Note: the PDK is modified. The flow below ran on ASAP7 with modified .lib files, in which the cells' delays, pin capacitances and power were randomly rescaled. The results are therefore not those of the original ASAP7. The other PDK files (.lef, .gds, wire RC) are unchanged.

## config.mk

```make
export PLATFORM = asap7
export DESIGN_NAME = lab2_proc_iter_div_unit
export DESIGN_NICKNAME = d
export VERILOG_FILES = /design/src/rtl/lab2_proc_iter_div_unit.sv
export SDC_FILE = /design/constraint.sdc
export NUM_CORES = 1
export LEC_CHECK = 0
export ABC_AREA = 1
export BUFFER_PORTS_ARGS = -buffer_cell BUFx2_ASAP7_75t_R
export CAP_MARGIN = 10
export CORE_MARGIN = 2
export CORE_UTILIZATION = 59
export CORNER = TC
export CTS_BUF_LIST = BUFx4_ASAP7_75t_R BUFx8_ASAP7_75t_R
export CTS_CLUSTER_SIZE = 40
export DETAILED_ROUTE_END_ITERATION = 16
export PLACE_DENSITY = 0.8
export SLEW_MARGIN = 20
export SYNTH_ARGS = -nofsm -noshare
export SYNTH_HDL_FRONTEND = slang
export SYNTH_SLANG_ARGS = --single-unit
export TC_NLDM_LIB_FILES = /design/modified/asap7sc7p5t_AO_RVT_TT_nldm_211120.lib /design/modified/asap7sc7p5t_INVBUF_RVT_TT_nldm_220122.lib /design/modified/asap7sc7p5t_OA_RVT_TT_nldm_211120.lib /design/modified/asap7sc7p5t_SIMPLE_RVT_TT_nldm_211120.lib /design/modified/asap7sc7p5t_SEQ_RVT_TT_nldm_220123.lib
export TNS_END_PERCENT = 1
```

## constraint.sdc

```tcl
# times in ps, capacitances in fF
create_clock -name clk -period 530 [get_ports clk]
set_input_delay 53 -clock clk [delete_from_list [all_inputs] [get_ports clk]]
set_output_delay 53 -clock clk [all_outputs]
set_load 3 [all_outputs]
```

## src/rtl/lab2_proc_iter_div_unit.sv

```systemverilog
// lab2_proc_iter_div_unit
//   Iterative 32-bit divide/remainder unit (DIV, DIVU, REM, REMU) for the
//   lab2 processor X stage. It uses restoring shift-subtract division and
//   produces one quotient bit per cycle. A request that fires in cycle t
//   gives a response in cycle t+33. Only one operation is in flight at a time.
//
// Ports
//   clk       in   clock, rising-edge
//   reset_n   in   asynchronous active-low reset
//   req_val   in   request valid
//   req_rdy   out  unit idle and able to accept a request
//   req_fn    in   [1:0] 0=DIV 1=DIVU 2=REM 3=REMU
//   req_a     in   [31:0] dividend
//   req_b     in   [31:0] divisor
//   resp_val  out  result valid (held until resp_rdy)
//   resp_rdy  in   consumer accepts result
//   resp_msg  out  [31:0] quotient or remainder
`timescale 1ns/1ps
module lab2_proc_iter_div_unit (
  input  logic        clk,
  input  logic        reset_n,
  input  logic        req_val,
  output logic        req_rdy,
  input  logic [1:0]  req_fn,
  input  logic [31:0] req_a,
  input  logic [31:0] req_b,
  output logic        resp_val,
  input  logic        resp_rdy,
  output logic [31:0] resp_msg
);

  typedef enum logic [1:0] {IDLE, CALC, DONE} state_t;
  typedef enum logic [1:0] {
    FN_DIV  = 2'd0,
    FN_DIVU = 2'd1,
    FN_REM  = 2'd2,
    FN_REMU = 2'd3
  } fn_t;

  state_t      state, state_nxt;
  fn_t         fn;
  logic [31:0] rem;
  logic [31:0] quo;
  logic [31:0] divisor;
  logic [4:0]  cnt;
  logic        quo_neg;
  logic        rem_neg;
  logic        b_zero;

  logic        req_fire;
  logic        resp_fire;

  assign req_fire  = req_val && req_rdy;
  assign resp_fire = resp_val && resp_rdy;

  // ---------------------------------------------------------------------
  // Operand preparation (IDLE, on request fire)
  // ---------------------------------------------------------------------
  logic        in_signed;
  logic        a_neg;
  logic        b_neg;
  logic [31:0] a_mag;
  logic [31:0] b_mag;

  always_comb begin
    in_signed = (req_fn == FN_DIV) || (req_fn == FN_REM);
    a_neg     = in_signed && req_a[31];
    b_neg     = in_signed && req_b[31];
    a_mag     = a_neg ? -req_a : req_a;
    b_mag     = b_neg ? -req_b : req_b;
  end

  // ---------------------------------------------------------------------
  // One restoring iteration
  // The bit shifted out of the remainder is kept as a 33rd bit. Without it,
  // divisors with bit 31 set would lose the carry. Any result that is kept
  // is below the divisor, so it always fits back into 32 bits.
  // ---------------------------------------------------------------------
  logic [32:0] rem_sh;
  logic        take;
  logic [31:0] rem_nxt;
  logic [31:0] quo_nxt;

  always_comb begin
    rem_sh  = {rem, quo[31]};
    take    = rem_sh >= {1'b0, divisor};
    rem_nxt = take ? 32'(rem_sh - {1'b0, divisor}) : rem_sh[31:0];
    quo_nxt = {quo[30:0], take};
  end

  // ---------------------------------------------------------------------
  // FSM: state register
  // ---------------------------------------------------------------------
  always_ff @(posedge clk or negedge reset_n) begin
    if (!reset_n) begin
      state <= IDLE;
    end else begin
      state <= state_nxt;
    end
  end

  // ---------------------------------------------------------------------
  // FSM: next-state logic
  // ---------------------------------------------------------------------
  always_comb begin
    state_nxt = state;
    unique case (state)
      IDLE: if (req_fire) state_nxt = CALC;
      CALC: if (cnt == 5'd31) state_nxt = DONE;
      DONE: if (resp_fire) state_nxt = IDLE;
      default: state_nxt = IDLE;
    endcase
  end

  // ---------------------------------------------------------------------
  // FSM: outputs
  // ---------------------------------------------------------------------
  always_comb begin
    req_rdy  = 1'b0;
    resp_val = 1'b0;
    unique case (state)
      IDLE:    req_rdy  = 1'b1;
      CALC:    ;
      DONE:    resp_val = 1'b1;
      default: ;
    endcase
  end

  // ---------------------------------------------------------------------
  // Datapath registers
  // ---------------------------------------------------------------------
  always_ff @(posedge clk or negedge reset_n) begin
    if (!reset_n) begin
      fn      <= FN_DIV;
      rem     <= '0;
      quo     <= '0;
      divisor <= '0;
      cnt     <= '0;
      quo_neg <= 1'b0;
      rem_neg <= 1'b0;
      b_zero  <= 1'b0;
    end else if (state == IDLE) begin
      if (req_fire) begin
        fn      <= fn_t'(req_fn);
        rem     <= '0;
        quo     <= a_mag;
        divisor <= b_mag;
        cnt     <= '0;
        quo_neg <= a_neg ^ b_neg;
        rem_neg <= a_neg;
        b_zero  <= (req_b == '0);
      end
    end else if (state == CALC) begin
      rem <= rem_nxt;
      quo <= quo_nxt;
      cnt <= cnt + 5'd1;
    end
  end

  // ---------------------------------------------------------------------
  // Sign fix-up
  // A zero divisor leaves quo = all ones and rem = |a|. Suppressing only the
  // quotient negation then gives the required divide-by-zero results.
  // Signed overflow needs no special case: |0x80000000| / 1 yields
  // 0x80000000 with remainder 0.
  // ---------------------------------------------------------------------
  always_comb begin
    resp_msg = '0;
    unique case (fn)
      FN_DIV:  resp_msg = (quo_neg && !b_zero) ? -quo : quo;
      FN_DIVU: resp_msg = quo;
      FN_REM:  resp_msg = rem_neg ? -rem : rem;
      FN_REMU: resp_msg = rem;
      default: resp_msg = '0;
    endcase
  end

endmodule

```

## asap7_excerpts/config.mk

```make
# Some lines of asap7/config.mk
# A value set with ?= is a default, which the design's own settings replace.
export DONT_USE_CELLS          = *x1p*_ASAP7* *xp*_ASAP7*
export DONT_USE_CELLS          += SDF* ICG*
export PLACE_DENSITY ?= 0.60
export MIN_ROUTING_LAYER       ?= M2
export MIN_CLK_ROUTING_LAYER   ?= M4
export MAX_ROUTING_LAYER       ?= M7
```

## asap7_excerpts/tech.lef

```lef
# Some lines of asap7/lef/asap7_tech_1x_201209.lef
LAYER M2
  TYPE ROUTING ;
  DIRECTION HORIZONTAL ;
  WIDTH 0.018 ;
  PITCH 0.045 0.036 ;
END M2
LAYER M3
  TYPE ROUTING ;
  DIRECTION VERTICAL ;
  PITCH 0.036 ;
  WIDTH 0.018 ;
END M3
LAYER M4
  TYPE ROUTING ;
  DIRECTION HORIZONTAL ;
  PITCH 0.048 ;
  WIDTH 0.024 ;
END M4
LAYER M5
  TYPE ROUTING ;
  DIRECTION VERTICAL ;
  PITCH 0.048 ;
  WIDTH 0.024 ;
END M5
LAYER M6
  TYPE ROUTING ;
  DIRECTION HORIZONTAL ;
  PITCH 0.064 ;
  WIDTH 0.032 ;
END M6
LAYER M7
  TYPE ROUTING ;
  DIRECTION VERTICAL ;
  PITCH 0.064 ;
  WIDTH 0.032 ;
  TYPE ROUTING ;
  DIRECTION VERTICAL ;
END M7
# Some lines of asap7/lef/asap7sc7p5t_28_R_1x_220121a.lef
SITE asap7sc7p5t
  CLASS CORE ;
  SIZE 0.054 BY 0.270 ;
END asap7sc7p5t
```

## asap7_excerpts/setRC.tcl

```tcl
# Some lines of asap7/setRC.tcl
# kohm/um and fF/um, for estimates until the routed wires are extracted.
set_layer_rc -layer M2 -resistance 4.62311E-02 -capacitance 1.84542E-01
set_layer_rc -layer M3 -resistance 3.63251E-02 -capacitance 1.53955E-01
set_layer_rc -layer M4 -resistance 2.03083E-02 -capacitance 1.89434E-01
set_layer_rc -layer M5 -resistance 1.93005E-02 -capacitance 1.71593E-01
set_layer_rc -layer M6 -resistance 1.18619E-02 -capacitance 1.76146E-01
set_layer_rc -layer M7 -resistance 1.25311E-02 -capacitance 1.47030E-01
set_wire_rc -signal -resistance 3.23151E-02 -capacitance 1.73323E-01
set_wire_rc -clock -resistance 5.13971E-02 -capacitance 1.44549E-01
```

## asap7_excerpts/modified/cells.lib

```liberty
/* modified .lib: these are not the original PDK's values */
/* An excerpt, not the whole library; the values are the modified ones that the flow read. Cells:
   for some kinds of gate, the type with the most instances after synthesis (run 1). Some cells of
   the worst setup path after layout (run 1) are included. Delay tables are given for some arcs of
   that path, cut to the rows and columns near its slews and loads. Further tables are examples,
   with their first few index points only. Units and nominal conditions, the same in each file, are
   given once. Everything else is left out. */
/* /design/modified/asap7sc7p5t_AO_RVT_TT_nldm_211120.lib (modified) */
library (asap7sc7p5t_AO_RVT_TT_nldm_211120) {
  delay_model : table_lookup;
  capacitive_load_unit (1,ff);
  leakage_power_unit : "1pW";
  time_unit : "1ps";
  voltage_unit : "1V";
  nom_voltage : 0.7;
  lu_table_template (delay_template_7x7_x1) {
    variable_1 : input_net_transition;
    variable_2 : total_output_net_capacitance;
  }
  cell (AO21x1_ASAP7_75t_R) {
    area : 0.08748;
    leakage_power () {
      value : 72.7998;
    }
    pin (Y) {
      direction : output;
      function : "(A1 * A2) + (B)";
    }
    pin (A1) {
      direction : input;
      capacitance : 0.539344;
    }
    pin (A2) {
      direction : input;
      capacitance : 0.552919;
    }
    pin (B) {
      direction : input;
      capacitance : 0.553615;
    }
  }
  cell (AOI21x1_ASAP7_75t_R) {
    area : 0.11664;
    pin (Y) {
      direction : output;
      function : "(!A1 * !B) + (!A2 * !B)";
      timing () {
        related_pin : "A2";
        timing_sense : negative_unate;
        timing_type : combinational;
        cell_rise (delay_template_7x7_x1) {
          index_1 ("40, 80");
          index_2 ("0.72, 1.44");
          values ( \
            "23.1561, 27.9765", \
            "29.7661, 35.7844" \
          );
        }
      }
    }
    pin (A1) {
      direction : input;
      capacitance : 1.07914;
    }
    pin (A2) {
      direction : input;
      capacitance : 0.93439;
    }
    pin (B) {
      direction : input;
      capacitance : 1.10034;
    }
  }
}
/* /design/modified/asap7sc7p5t_INVBUF_RVT_TT_nldm_220122.lib (modified) */
library (asap7sc7p5t_INVBUF_RVT_TT_nldm_211120) {
  lu_table_template (delay_template_7x7_x1) {
    variable_1 : input_net_transition;
    variable_2 : total_output_net_capacitance;
  }
  cell (BUFx2_ASAP7_75t_R) {
    area : 0.0729;
    leakage_power () {
      value : 175.99;
    }
    pin (Y) {
      direction : output;
      function : "A";
      timing () {
        related_pin : "A";
        timing_sense : positive_unate;
        timing_type : combinational;
        cell_rise (delay_template_7x7_x1) {
          index_1 ("20, 40, 80");
          index_2 ("1.44, 2.88, 5.76, 11.52");
          values ( \
            "19.3207, 22.1981, 27.4355, 37.4447", \
            "24.0373, 27.0048, 32.2969, 42.3489", \
            "30.4287, 33.4846, 38.815, 48.9211" \
          );
        }
      }
    }
    pin (A) {
      direction : input;
      capacitance : 0.390024;
    }
  }
  cell (INVx1_ASAP7_75t_R) {
    area : 0.04374;
    leakage_power () {
      value : 56.2747;
    }
    pin (Y) {
      direction : output;
      function : "!A";
      timing () {
        related_pin : "A";
        timing_sense : negative_unate;
        timing_type : combinational;
        cell_rise (delay_template_7x7_x1) {
          index_1 ("5, 10, 20");
          index_2 ("0.72, 1.44");
          values ( \
            "5.52572, 7.873", \
            "6.95949, 9.29272", \
            "9.27456, 12.2149" \
          );
        }
      }
    }
    pin (A) {
      direction : input;
      capacitance : 0.570334;
    }
  }
}
/* /design/modified/asap7sc7p5t_OA_RVT_TT_nldm_211120.lib (modified) */
library (asap7sc7p5t_OA_RVT_TT_nldm_211120) {
  lu_table_template (delay_template_7x7_x1) {
    variable_1 : input_net_transition;
    variable_2 : total_output_net_capacitance;
  }
  power_lut_template (power_template_7x7_x1) {
    variable_1 : input_transition_time;
    variable_2 : total_output_net_capacitance;
  }
  cell (OAI21x1_ASAP7_75t_R) {
    area : 0.11664;
    leakage_power () {
      value : 180.71;
    }
    pin (Y) {
      direction : output;
      function : "(!A1 * !A2) + (!B)";
      timing () {
        related_pin : "A2";
        timing_sense : negative_unate;
        timing_type : combinational;
        cell_fall (delay_template_7x7_x1) {
          index_1 ("10, 20, 40, 80");
          index_2 ("1.44, 2.88, 5.76");
          values ( \
            "13.8472, 18.9532, 29.0424", \
            "16.6027, 21.9585, 32.0468", \
            "20.8312, 27.0299, 38.0077", \
            "26.7509, 34.5431, 47.573" \
          );
        }
      }
      internal_power () {
        related_pin : "B";
        when : "(!A1 * A2)";
        rise_power (power_template_7x7_x1) {
          index_1 ("5, 10, 20");
          index_2 ("0.72, 1.44, 2.88");
          values ( \
            "0.350216, 0.353978, 0.360022", \
            "0.340015, 0.346828, 0.349304", \
            "0.335582, 0.337573, 0.345427" \
          );
        }
      }
    }
    pin (A1) {
      direction : input;
      capacitance : 0.923292;
    }
    pin (A2) {
      direction : input;
      capacitance : 0.790573;
    }
    pin (B) {
      direction : input;
      capacitance : 1.03807;
    }
  }
}
/* /design/modified/asap7sc7p5t_SIMPLE_RVT_TT_nldm_211120.lib (modified) */
library (asap7sc7p5t_SIMPLE_RVT_TT_nldm_211120) {
  lu_table_template (delay_template_7x7_x1) {
    variable_1 : input_net_transition;
    variable_2 : total_output_net_capacitance;
  }
  power_lut_template (power_template_7x7_x1) {
    variable_1 : input_transition_time;
    variable_2 : total_output_net_capacitance;
  }
  cell (AND2x2_ASAP7_75t_R) {
    area : 0.08748;
    leakage_power () {
      value : 113.837;
    }
    pin (Y) {
      direction : output;
      function : "(A * B)";
      timing () {
        related_pin : "A";
        timing_sense : positive_unate;
        timing_type : combinational;
        cell_rise (delay_template_7x7_x1) {
          index_1 ("5, 10");
          index_2 ("1.44, 2.88");
          values ( \
            "24.1346, 28.585", \
            "25.639, 30.076" \
          );
        }
      }
    }
    pin (A) {
      direction : input;
      capacitance : 0.352828;
    }
    pin (B) {
      direction : input;
      capacitance : 0.384215;
    }
  }
  cell (MAJx2_ASAP7_75t_R) {
    area : 0.13122;
    leakage_power () {
      value : 137.649;
    }
    pin (Y) {
      direction : output;
      function : "(A * B) + (A * C) + (B * C)";
      timing () {
        related_pin : "A";
        timing_sense : positive_unate;
        timing_type : combinational;
        cell_rise (delay_template_7x7_x1) {
          index_1 ("5, 10, 20");
          index_2 ("1.44, 2.88");
          values ( \
            "18.0994, 21.3111", \
            "19.3314, 22.5367", \
            "22.0331, 25.2259" \
          );
        }
      }
    }
    pin (A) {
      direction : input;
      capacitance : 0.430285;
    }
    pin (B) {
      direction : input;
      capacitance : 0.811951;
    }
    pin (C) {
      direction : input;
      capacitance : 0.690487;
    }
  }
  cell (NAND2x1_ASAP7_75t_R) {
    area : 0.08748;
    leakage_power () {
      value : 59.3031;
    }
    pin (Y) {
      direction : output;
      function : "(!A) + (!B)";
      internal_power () {
        related_pin : "B";
        rise_power (power_template_7x7_x1) {
          index_1 ("5, 10");
          index_2 ("0.72, 1.44");
          values ( \
            "0.265636, 0.276203", \
            "0.255186, 0.263465" \
          );
        }
      }
    }
    pin (A) {
      direction : input;
      capacitance : 0.910968;
    }
    pin (B) {
      direction : input;
      capacitance : 0.911105;
    }
  }
  cell (NAND2x2_ASAP7_75t_R) {
    area : 0.1458;
    pin (Y) {
      direction : output;
      function : "(!A) + (!B)";
      timing () {
        related_pin : "A";
        timing_sense : negative_unate;
        timing_type : combinational;
        cell_rise (delay_template_7x7_x1) {
          index_1 ("20, 40, 80, 160");
          index_2 ("1.44, 2.88, 5.76");
          values ( \
            "19.0882, 22.8018, 29.9338", \
            "25.8523, 30.8457, 39.145", \
            "35.2617, 42.3112, 53.4925", \
            "49.0712, 58.4737, 73.6808" \
          );
        }
      }
    }
    pin (A) {
      direction : input;
      capacitance : 1.76829;
    }
    pin (B) {
      direction : input;
      capacitance : 1.87636;
    }
  }
  cell (NOR2x1_ASAP7_75t_R) {
    area : 0.08748;
    leakage_power () {
      value : 85.3453;
    }
    pin (Y) {
      direction : output;
      function : "(!A * !B)";
    }
    pin (A) {
      direction : input;
      capacitance : 0.851156;
    }
    pin (B) {
      direction : input;
      capacitance : 0.864603;
    }
  }
  cell (NOR2x2_ASAP7_75t_R) {
    area : 0.1458;
    pin (Y) {
      direction : output;
      function : "(!A * !B)";
      timing () {
        related_pin : "B";
        timing_sense : negative_unate;
        timing_type : combinational;
        cell_fall (delay_template_7x7_x1) {
          index_1 ("20, 40, 80");
          index_2 ("1.44, 2.88, 5.76");
          values ( \
            "16.1712, 20.4747, 27.4227", \
            "21.1228, 27.0459, 36.0896", \
            "27.888, 35.8177, 48.3388" \
          );
        }
      }
    }
    pin (A) {
      direction : input;
      capacitance : 1.64117;
    }
    pin (B) {
      direction : input;
      capacitance : 1.74321;
    }
  }
  cell (OR3x1_ASAP7_75t_R) {
    area : 0.08748;
    leakage_power () {
      value : 73.102;
    }
    pin (Y) {
      direction : output;
      function : "(A) + (B) + (C)";
      timing () {
        related_pin : "A";
        timing_sense : positive_unate;
        timing_type : combinational;
        cell_rise (delay_template_7x7_x1) {
          index_1 ("5, 10, 20");
          index_2 ("0.72, 1.44, 2.88");
          values ( \
            "19.9571, 24.5475, 33.2711", \
            "22.4706, 27.0524, 35.7897", \
            "26.7831, 31.376, 40.1229" \
          );
        }
      }
    }
    pin (A) {
      direction : input;
      capacitance : 0.402226;
    }
    pin (B) {
      direction : input;
      capacitance : 0.376082;
    }
    pin (C) {
      direction : input;
      capacitance : 0.376277;
    }
  }
  cell (TIEHIx1_ASAP7_75t_R) {
    area : 0.04374;
    leakage_power () {
      value : 1.06974;
    }
    pin (H) {
      direction : output;
      function : "1";
    }
  }
  cell (XOR2x2_ASAP7_75t_R) {
    area : 0.16038;
    leakage_power () {
      value : 279.975;
    }
    pin (Y) {
      direction : output;
      function : "(A * !B) + (!A * B)";
      timing () {
        related_pin : "A";
        timing_sense : positive_unate;
        timing_type : combinational;
        when : "!B";
        cell_rise (delay_template_7x7_x1) {
          index_1 ("5, 10");
          index_2 ("1.44, 2.88, 5.76");
          values ( \
            "23.7412, 27.7677, 34.6683", \
            "24.9845, 29.0082, 35.9087" \
          );
        }
      }
    }
    pin (A) {
      direction : input;
      capacitance : 0.745878;
    }
    pin (B) {
      direction : input;
      capacitance : 0.787345;
    }
  }
}
/* /design/modified/asap7sc7p5t_SEQ_RVT_TT_nldm_220123.lib (modified) */
library (asap7sc7p5t_SEQ_RVT_TT_nldm_220123) {
  lu_table_template (delay_template_7x7) {
    variable_1 : input_net_transition;
    variable_2 : total_output_net_capacitance;
  }
  power_lut_template (passive_power_template_7x1) {
    variable_1 : input_transition_time;
  }
  cell (DFFASRHQNx1_ASAP7_75t_R) {
    area : 0.37908;
    leakage_power () {
      value : 256.814;
    }
    pin (QN) {
      direction : output;
      function : "IQN";
      timing () {
        related_pin : "CLK";
        timing_sense : non_unate;
        timing_type : rising_edge;
        cell_fall (delay_template_7x7) {
          index_1 ("20, 40");
          index_2 ("1.44, 2.88");
          values ( \
            "77.1246, 88.2136", \
            "84.0359, 95.1282" \
          );
        }
      }
    }
    pin (CLK) {
      direction : input;
      capacitance : 0.398093;
      internal_power () {
        when : "(!D * !RESETN * !SETN * !QN)";
        rise_power (passive_power_template_7x1) {
          index_1 ("5, 10");
          values ( \
            "0.488636, 0.483318" \
          );
        }
      }
    }
    pin (D) {
      direction : input;
      capacitance : 0.483044;
    }
    pin (RESETN) {
      direction : input;
      capacitance : 0.636219;
    }
    pin (SETN) {
      direction : input;
      capacitance : 0.928327;
    }
    ff (IQN,IQNN) {
      clear : "!SETN";
      clocked_on : "CLK";
      next_state : "!D";
      preset : "!RESETN";
    }
  }
}
```

Results with the modified .lib:
; Word-level counts from Yosys, hierarchy flattened
; Index checks and enable logic that the tools add are counted.
[totals]
ff_bits = 108
in_bits = 70
output_inout_bits = 34
[op_classes]
addsub = 6
n_lt_le_gt_ge = 1
eq_ne = 10
muxes = 21
n_bitwise = 1
n_reduce_logical = 15
[ops]
columns = operator, n
row1 = $mux 32, 11
row2 = $neg 32->32, 4
row3 = $pmux 32 s4, 1
row4 = $ge 33x32->1, 1
row5 = $logic_not 32->1, 1
row6 = $sub 32x32->32, 1
row7 = $mux 5, 3
row8 = $eq 2x2->1 const B, 4
row9 = $logic_not 2->1, 3
row10 = $mux 2, 3
row11 = $ne 2x2->1 const B, 3
row12 = $pmux 2 s3, 1
row13 = $add 5x1->5 const B, 1
row14 = $eq 5x5->1 const B, 1
row15 = $logic_and 1x1->1, 5
row16 = $eq 2x1->1 const B, 2
row17 = $reduce_and 2->1, 2
row18 = $reduce_and 3->1, 1
row19 = $mux 1, 2
row20 = $reduce_bool 2->1, 1
row21 = $logic_not 1->1, 1
row22 = $logic_or 1x1->1, 1
row23 = $xor 1x1->1, 1

; Longest topological paths before layout
; Gate-level depths: netlist (run 1).
[depth]
ltp_word = 6
depth_mapped = 16
mapped_depth_nobuf = 14

; Least setup slack after synthesis (run 1)
; No wires, ideal clock.
[synth_path]
path_type = flip-flop to output port
startpoint = reg quo[0]
endpoint = out resp_msg[22]
arrival_ps = 427.6
required_ps = 477.0
slack_ps = 49.4
stages_incl_launch_ff = 13
path_buffers = 0
cell_sequence = DFFASRHQNx1 > NAND2x2 > NOR2x2 > NAND3x2 > NOR2x2 > NAND2x2 > NOR2x2 > NAND2x2 > OAI21x1 > AND2x4 > XOR2x2 > NAND2x1 > OAI21x1
[synth_via]
elab_chain_len = 3
[synth_lines]
columns = element, line
row1 = from (decl), 43  ; logic [31:0] quo;
row2 = from (signal assigned), 146  ; quo <= a_mag;
row3 = from (signal assigned), 155  ; quo <= quo_nxt;
row4 = $neg 32->32, 170  ; FN_DIV: resp_msg = (quo_neg && !b_zero) ? -quo : quo;
row5 = $mux 32, 170
row6 = $pmux 32 s4, 169  ; unique case (fn)
row7 = to (decl), 29  ; output logic [31:0] resp_msg
; Every way passes these cells.

; Worst setup path after layout (run 1)
[layout_path]
startpoint = reg quo[1]
endpoint = out resp_msg[31]
; The elaborated chain is that of the path after synthesis.

; Cells and area after synthesis (run 1), for the excerpt's cell types
[synth_cell_usage]
columns = cell_type, n, area_um2
row1 = NAND2x1, 211, 18.458
row2 = OAI21x1, 203, 23.678
row3 = INVx1, 203, 8.879
row4 = NOR2x1, 131, 11.460
row5 = AO21x1, 120, 10.498
row6 = DFFASRHQNx1, 108, 40.941
row7 = XOR2x2, 81, 12.991
row8 = BUFx2, 74, 5.395
row9 = AND2x2, 50, 4.374
row10 = AOI21x1, 34, 3.966
row11 = MAJx2, 25, 3.280
row12 = OR3x1, 22, 1.925
row13 = NOR2x2, 6, 0.875
row14 = NAND2x2, 3, 0.437
row15 = TIEHIx1, 1, 0.044
row16 = types not in the excerpt (23), 232, 30.122
row17 = total, 1504, 177.322

; Slew, load and delay along the final worst setup path (run 1)
; With extracted wires. A load is pins plus wire; the timer also models wire resistance, so a delay can differ from the table's value at that load.
[layout_launch]
path_type = flip-flop to output port
launch_clock_arrival_ps = 57.6
[layout_arcs]
columns = cell_type, arc, edges, wire_delay_in_ps, in_slew_ps, load_fF, cell_delay_ps
row1 = DFFASRHQNx1, CLK -> QN, rise -> fall, 0.0, 26.1, 2.46, 86.9
row2 = NAND2x2, A -> Y, fall -> rise, 0.3, 43.6, 2.31, 29.8
row3 = NOR2x2, B -> Y, rise -> fall, 0.2, 30.0, 2.85, 23.5
row4 = NAND3x2, C -> Y, fall -> rise, 0.4, 27.7, 3.43, 32.7
row5 = NOR2x2, B -> Y, rise -> fall, 0.5, 46.6, 2.43, 26.5
row6 = NAND2x2, A -> Y, fall -> rise, 0.3, 29.0, 4.34, 30.1
row7 = NOR3x1, A -> Y, rise -> fall, 0.5, 35.8, 3.65, 39.1
row8 = NAND2x1, B -> Y, fall -> rise, 1.0, 52.3, 1.89, 33.6
row9 = OAI21x1, A2 -> Y, rise -> fall, 0.1, 37.5, 3.61, 28.8
row10 = AOI21x1, A2 -> Y, fall -> rise, 0.8, 45.5, 1.11, 26.7
row11 = OAI21x1, A1 -> Y, rise -> fall, 0.1, 32.2, 0.97, 16.0
row12 = NAND2x1, A -> Y, fall -> rise, 0.1, 35.6, 0.74, 24.6
row13 = BUFx2, A -> Y, rise -> rise, 0.1, 23.9, 3.68, 24.2
[layout_path_end]
arrival_ps = 485.3
required_ps = 477.0
slack_ps = -8.3

Results with the modified .lib:
==> flow_summary.toml, run 1 <==
[drt]
drc = 0
drt_iter0_drc = 267
wl_m4_um = 423
totalWireLength_um = 4041
dr_wl_m3_um = 2139
vias = 13500
ant_nets = 0
drt-m2-wl_um = 1392
dr.pass1.iters = 4
top_layer = "M5"
wl_per_cell_um = 2.224
routed_via_density = 7.430

[worst_setup_path]
worstSetupStartpointType = "register"
max_stage_delay_ps = 87
r2r-end = "rem[2]$_DFFE_PN0P_"
critPathKind = "reg2out"
crit_path_start = "quo[1]$_DFFE_PN0P_"
endpoint_kind = "primary output"
cpMaxStageDelayCell = "DFFASRHQNx1"
crit_arrival_ps = 485
rrSetupSlack_ps = 31
cp_cell_sequence = "NAND2x2 > NOR2x2 > NAND3x2 > NOR2x2 > NAND2x2 > NOR3x1 > NAND2x1 > OAI21x1 > AOI21x1 > OAI21x1 > NAND2x1 > BUFx2"
worstReg2RegStart = "rem[21]$_DFFE_PN0P_"
crit_end = "resp_msg[31]"
ff2ff_path_depth = 13
cp_max_fo = 4
worstPathRequired_ps = 477

[logic_synthesis]
yosysMostFrequentCell = "NAND2x1"
netlist_instances = 1504
synth_seq_area_share = 0.2309
syn_area_um2 = 177.3
avgSynthCellArea_um2 = 0.1179
synth_top_area_share = 0.2309
yosysWarnings = 1
synth_ff_type = "DFFASRHQNx1"
synthArstFlopShare = 1.000
synth_top_cells_by_count = "NAND2x1, INVx1, OAI21x1, NOR2x1, AO21x1"
ys_ff_latch = 108
synth.largest_area_cell = "DFFASRHQNx1"
synth_area_leaders = "DFFASRHQNx1, OAI21x1, NAND2x1"
yosysUniqueCellTypes = 38

[layout]
drive_gt1_frac = 0.2537
finalInstanceArea_um2 = 192.5
area_growth_syn_to_layout_pct = 8.567
finalNetCount = 1757
antenna_cells = 0

[floorplanning]
core_area_um2 = 293.9
start_util = 0.6033
dieArea_um2 = 455.2
io_pins = 104
die_w_um = 21.34
dieHeight_um = 21.34
rows = 63

[cts]
tritoncts = "done"
hold_buffers = 0
numCtsBuffers = 9
cts.sinks = 108
clock_path_buffers = 2
clock_latency_ps = 59
clk_pin_slew_ps = 26
htreeDepth = 3
cts_root_buf = "BUFx4"

[power_and_ir_drop]
power_density_mw_per_mm2 = 20230
power.total_mw = 3.895
leakage_nw = 129.5
ir_drop_mv = 6.243

[sta]
hold_viol_final = 4
finClkSkew_ps = 5.191
rsz0062_at_grt = "true"
final.setup.tns_ps = -9.942
drv_slew = 0
finalCriticalPeriod_ps = 538.3
setup_viol = 3
post-route-period-util = 1.016
maxSlewHeadroom = 0.3994
worst_pin_slew_ps = 192.2
holdWs_ps = -2.493
layout_setup_ws_ps = -8.257
max_freq_mhz = 1858

[global_route]
grt_max_degree = 65
grt_overflow = 0
grt_pass1_wl_um = 6319
gr-usage-all-layers = 0.1061
grt_pass1_vias = 12314

[worst_hold_path]
hold_path_class = "in2async"

[place]
gp_congestion = 0.6254
pre_cts_ws_ps = 30.62
dpl-instance-area_um2 = 189.4
io_buffers = 103
place_hpwl_um = 3255

[job]
maxCapViolCount = 0

[status]
violations = "hold timing, setup timing"
run_status = "complete, but fails checks"
-- layer usage --
metal | GRT usage | vias to the layer above
M1 | - | 5114
M2 | 0.2392 | 7436
M3 | 0.2320 | 864
M4 | 0.02224 | 86
M5 | 0.01693 | 0
M6 | 0 | 0
M7 | 0 | -
-- power by group --
group          internal (mW)  switching (mW)  leakage (nW)
clock                 0.0790          0.0791          2.63
sequential             0.722           0.122          16.1
combinational           1.58            1.31           111
-- cells in the final DEF, fill, tap and decap left out, types with 24 or more instances in the layout --
master       Yosys  routed
INVx1          203     202
NOR2x1         131     131
NAND2x1        211     211
TIEHIx1          1     108
AO21x1         120     119
BUFx2           74      96
XOR2x2          81      81
OAI22x1         30      30
MAJx2           25      25
XNOR2x2         45      45
OAI21x1        203     203
OA21x2          41      41
NAND3x1         24      24
AND2x2          50      50
DFFASRHQNx1    108     108
AOI21x1         34      34
BUFx3            7      53
AND3x1          31      31
-- timing repair --
item | 4_1_cts | 5_1_grt
setup buffers | 7 | 7
cloned | 0 | 0
setup endpoints to repair | 19 | 17
pin swaps | 2 | 8
gates resized for setup | 1 | 7
-- sequential cells by signal, summed over array words and instances (netlist names) --
register and count:
b_zero 1, cnt 5, divisor 32, fn 2, quo 32, quo_neg 1, rem 32, rem_neg 1
state 2
-- stage by stage --
stage / instances / hold WS (ps) / util
2_1_floorplan: 1611 / 27.18 / -
3_3_place_gp: 1787 / 70.60 / 0.6443
3_5_place_dp: 1787 / 73.15 / 0.6443
4_1_cts: 1810 / 5.216 / 0.6524
5_1_grt: 1817 / 0.5113 / 0.6550
6_report: 1817 / -2.493 / 0.6550
-- kinds of logic (layout without fill, tap and decap cells) --
family | Yosys count | after routing | share of synthesized area
DFF | 108 | 108 | 0.2309
xor gates and xnor gates | 126 | 126 | 0.1140
AOI/OAI and AO/OA | 453 | 453 | 0.2824
and+or+nand+nor | 497 | 497 | 0.2622
other | 1 | 108 | 0.0002467
buffers and inverters | 293 | 373 | 0.09069
adders and majority gates | 26 | 26 | 0.01965
-- critical path, delay by kind of cell, from the launching register on --
family | cells | cell delay [ps]
DFF | 1 | 87
AOI/OAI and AO/OA | 3 | 71
buffers and inverters | 1 | 24
and+or+nand+nor | 8 | 240
-- worst min path at each step --
stage	startpoint	endpoint	slack, ps	cells past startpoint
2_1_floorplan	reset_n	b_zero$_DFFE_PN0P_	27	0
3_3_place_gp	reset_n	cnt[2]$_DFFE_PN0P_	71	1
3_5_place_dp	reset_n	quo[3]$_DFFE_PN0P_	73	1
4_1_cts	reset_n	quo[3]$_DFFE_PN0P_	5	1
5_1_grt	reset_n	quo[3]$_DFFE_PN0P_	0.5	1
6_report	reset_n	quo[1]$_DFFE_PN0P_	-2	1
-- layout make-up --
cell class              instances  area [um^2]
multi-input cells            1102        120.3
fillers                      1654        101.4
flip-flops and latches        108        40.94
repair buffers                153        12.22
inverters                     204        8.952
tie cells                     108        4.724
well taps                     126        3.674
clock buffers                  12        1.371
clock inverters                 4       0.3645
Note: power is estimated with default switching activity, not from simulation.
==> inputs of run 2 (changes only) <==
--- a/config.mk
+++ b/config.mk
@@ -5,7 +5,6 @@
 export SDC_FILE = /design/constraint.sdc
 export NUM_CORES = 1
 export LEC_CHECK = 0
-export ABC_AREA = 1
 export BUFFER_PORTS_ARGS = -buffer_cell BUFx2_ASAP7_75t_R
 export CAP_MARGIN = 10
 export CORE_MARGIN = 2
@@ -14,7 +13,8 @@
 export CTS_BUF_LIST = BUFx4_ASAP7_75t_R BUFx8_ASAP7_75t_R
 export CTS_CLUSTER_SIZE = 40
 export DETAILED_ROUTE_END_ITERATION = 16
-export PLACE_DENSITY = 0.8
+export HOLD_SLACK_MARGIN = 3.0
+export PLACE_DENSITY = 0.81
 export SLEW_MARGIN = 20
 export SYNTH_ARGS = -nofsm -noshare
 export SYNTH_HDL_FRONTEND = slang
Results with the modified .lib:
==> run 2 against run 1 <==
  * The run ends with setup timing unresolved
  * Clock skew grew 0.68 ps
  * Die area is 6.1% lower
  * First-iteration DRC count rose by 55%
  * Critical endpoint is now resp_msg[27]
  * Largest power group unchanged
  * Highest routed layer is now M6
==> flow_summary.toml, run 2 <==
[logic_synthesis]
yosysWarnings = 1
synthArstFlopShare = 1.000
yosysMostFrequentCell = "BUFx2"
synth_top_cells_by_count = "BUFx2, AO21x1, XNOR2x2, DFFASRHQNx1, OA21x2"
avgSynthCellArea_um2 = 0.1254
synth_seq_area_share = 0.2494
yosysUniqueCellTypes = 38
synth_ff_type = "DFFASRHQNx1"
synth_top_area_share = 0.2494
ys_ff_latch = 108
netlist_instances = 1309
syn_area_um2 = 164.1
synth.largest_area_cell = "DFFASRHQNx1"
synth_area_leaders = "DFFASRHQNx1, XNOR2x2, AO21x1"

[layout]
layout_commonest_cell = "AO21x1"
antenna_cells = 0
area_growth_syn_to_layout_pct = 12.89
layout.cells.non_filler = 1626
reg_top3 = "divisor (32), quo (32), rem (32)"
finalNetCount = 1570
drive_gt1_frac = 0.4568
finalInstanceArea_um2 = 185.3
final_cell_mix = "AO21x1, XNOR2x2, BUFx3"
finish.utilization = 0.6786

[place]
io_buffers = 103
place_hpwl_um = 3015
dpl-instance-area_um2 = 179.4
placed_cells = 1601
pre_cts_ws_ps = -15.10
gp_congestion = 0.6010

[floorplanning]
rows = 61
die_w_um = 20.68
core_area_um2 = 273.0
io_pins = 104
dieHeight_um = 20.68
dieArea_um2 = 427.6
start_util = 0.6012

[cts]
htreeDepth = 3
numCtsBuffers = 9
cts.sinks = 108
tritoncts = "done"
clock_path_buffers = 2
clock_latency_ps = 60
cts_root_buf = "BUFx4"
clk_pin_slew_ps = 32

[sta]
drv_slew = 0
finClkSkew_ps = 5.875
rsz0062_at_grt = "true"
setup_viol = 17
worst_pin_slew_ps = 202.2
post-route-period-util = 1.076
layout_setup_ws_ps = -40.15
max_freq_mhz = 1754
finalCriticalPeriod_ps = 570.2
hold_viol_final = 0
maxSlewHeadroom = 0.3681

[worst_setup_path]
worstReg2RegStart = "rem[3]$_DFFE_PN0P_"
critPathKind = "reg2out"
cpMaxStageDelayCell = "DFFASRHQNx1"
rrSetupSlack_ps = -4
r2r-end = "rem[28]$_DFFE_PN0P_"
cp.buffers_inverters = 1
crit_arrival_ps = 517
ff2ff_path_depth = 12
max_stage_delay_ps = 80
endpoint_kind = "primary output"
crit_family = "simple AND/OR/NAND/NOR gates"
cp.depth = 10
cp_cell_sequence = "AND5x2 > AND5x2 > AND5x2 > AND2x4 > AND3x4 > AND4x2 > AO21x1 > XNOR2x2 > AO21x2 > BUFx6f"
path_common_cell = "AND5x2"
worstPathRequired_ps = 477
worstSetupStartpointType = "register"
cp_max_fo = 4

[global_route]
gr-usage-all-layers = 0.1055
grt_pass1_wl_um = 6012
grt_pass1_vias = 11867
grt_overflow = 0
grt_max_degree = 75

[drt]
ant_nets = 0
drt_iter0_drc = 414
wl_per_cell_um = 2.375
routed_via_density = 8.079
totalWireLength_um = 3862
dr.pass1.iters = 4
vias = 13137
drc = 0

[power_and_ir_drop]
power.total_mw = 3.797
leakage_nw = 136.9
ir_drop_mv = 11.22
power_density_mw_per_mm2 = 20490

[worst_hold_path]
hold_path_class = "in2async"

[job]
maxCapViolCount = 0

[status]
violations = "setup timing"
run_status = "complete, but fails checks"
-- run 2: changes by cell type after synthesis, sizes merged, moves of 37 or more --
cell | previous run | this run
OAI21 | 203 | 61
AO32 | 6 | 48
XOR2 | 81 | 40
NOR2 | 137 | 14
AND2 | 51 | 91
NAND2 | 214 | 61
OR2 | 4 | 41
BUF | 89 | 140
INV | 204 | 73
XNOR2 | 45 | 127
OA21 | 41 | 92
OR3 | 22 | 70
-- run 2: final cells by class --
| cell class | count | area [um^2] |
|---|---|---|
| well taps | 122 | 3.558 |
| fillers | 1438 | 87.74 |
| repair buffers | 212 | 17.86 |
| clock buffers | 9 | 0.9185 |
| multi-input cells | 987 | 112.0 |
| clock inverters | 7 | 2.056 |
| tie cells | 108 | 4.724 |
| inverters | 73 | 3.193 |
| flip-flops and latches | 108 | 40.94 |
-- run 2: stage by stage --
step / TNS [ps] / hold slack [ps]
final: -362.7 / 4.583
after global routing: -573.8 / 8.581
after CTS: -338.3 / 11.24
after detailed placement: -40.31 / 67.19
after global placement: -17.70 / 66.57
after floorplan: -60.74 / 27.18
-- run 2: cells by family after synthesis --
kind of cell | synth area share
buf+inv | 0.08163
flops | 0.2494
xor+xnor | 0.1632
fa+ha+maj | 0.01084
compound gates | 0.2734
other cells | 0.0002665
simple gates | 0.2213
-- run 2: worst max path at each step --
stage | startpoint | end
after global routing | quo[4]$_DFFE_PN0P_ | resp_msg[25]
after detailed placement | req_b[1] | divisor[30]$_DFFE_PN0P_
final | rem[0]$_DFFE_PN0P_ | resp_msg[27]
after global placement | req_b[1] | divisor[30]$_DFFE_PN0P_
after floorplan | req_b[1] | b_zero$_DFFE_PN0P_
after CTS | rem[0]$_DFFE_PN0P_ | resp_msg[27]
-- run 2: layer usage --
metal	up-vias	wire length (um)	GRT usage
M6	0	1	0
M4	127	474	0.02070
M3	965	2036	0.2328
M2	7189	1210	0.2279
M5	8	140	0.02778
M7	-	0	0
M1	4848	-	-
-- run 2: worst register-to-register path: stages, from the launching register on --
cell and delay, ps:
DFFASRHQNx1 82, BUFx3 23, BUFx6f 16, XNOR2x2 34
AND4x1 40, OA31x2 41, OA211x2 36, OR2x2 34
AO221x1 48, NOR2x1 33, BUFx6f 30, OR4x1 67
AO32x1 41
-- run 2: repair_timing --
action                     4_1_cts  5_1_grt
hold buffers                     0        0
gates resized for setup         28        7
setup buffers                    8        1
setup endpoints to repair       16       45
pin swaps                       22       24
-- run 2: power by group --
group | switching, mW | internal, mW | total, mW | leakage [nW]
combinational | 0.958 | 1.79 | 2.75 | 117
sequential | 0.110 | 0.783 | 0.893 | 17.1
clock | 0.0903 | 0.0676 | 0.158 | 2.67
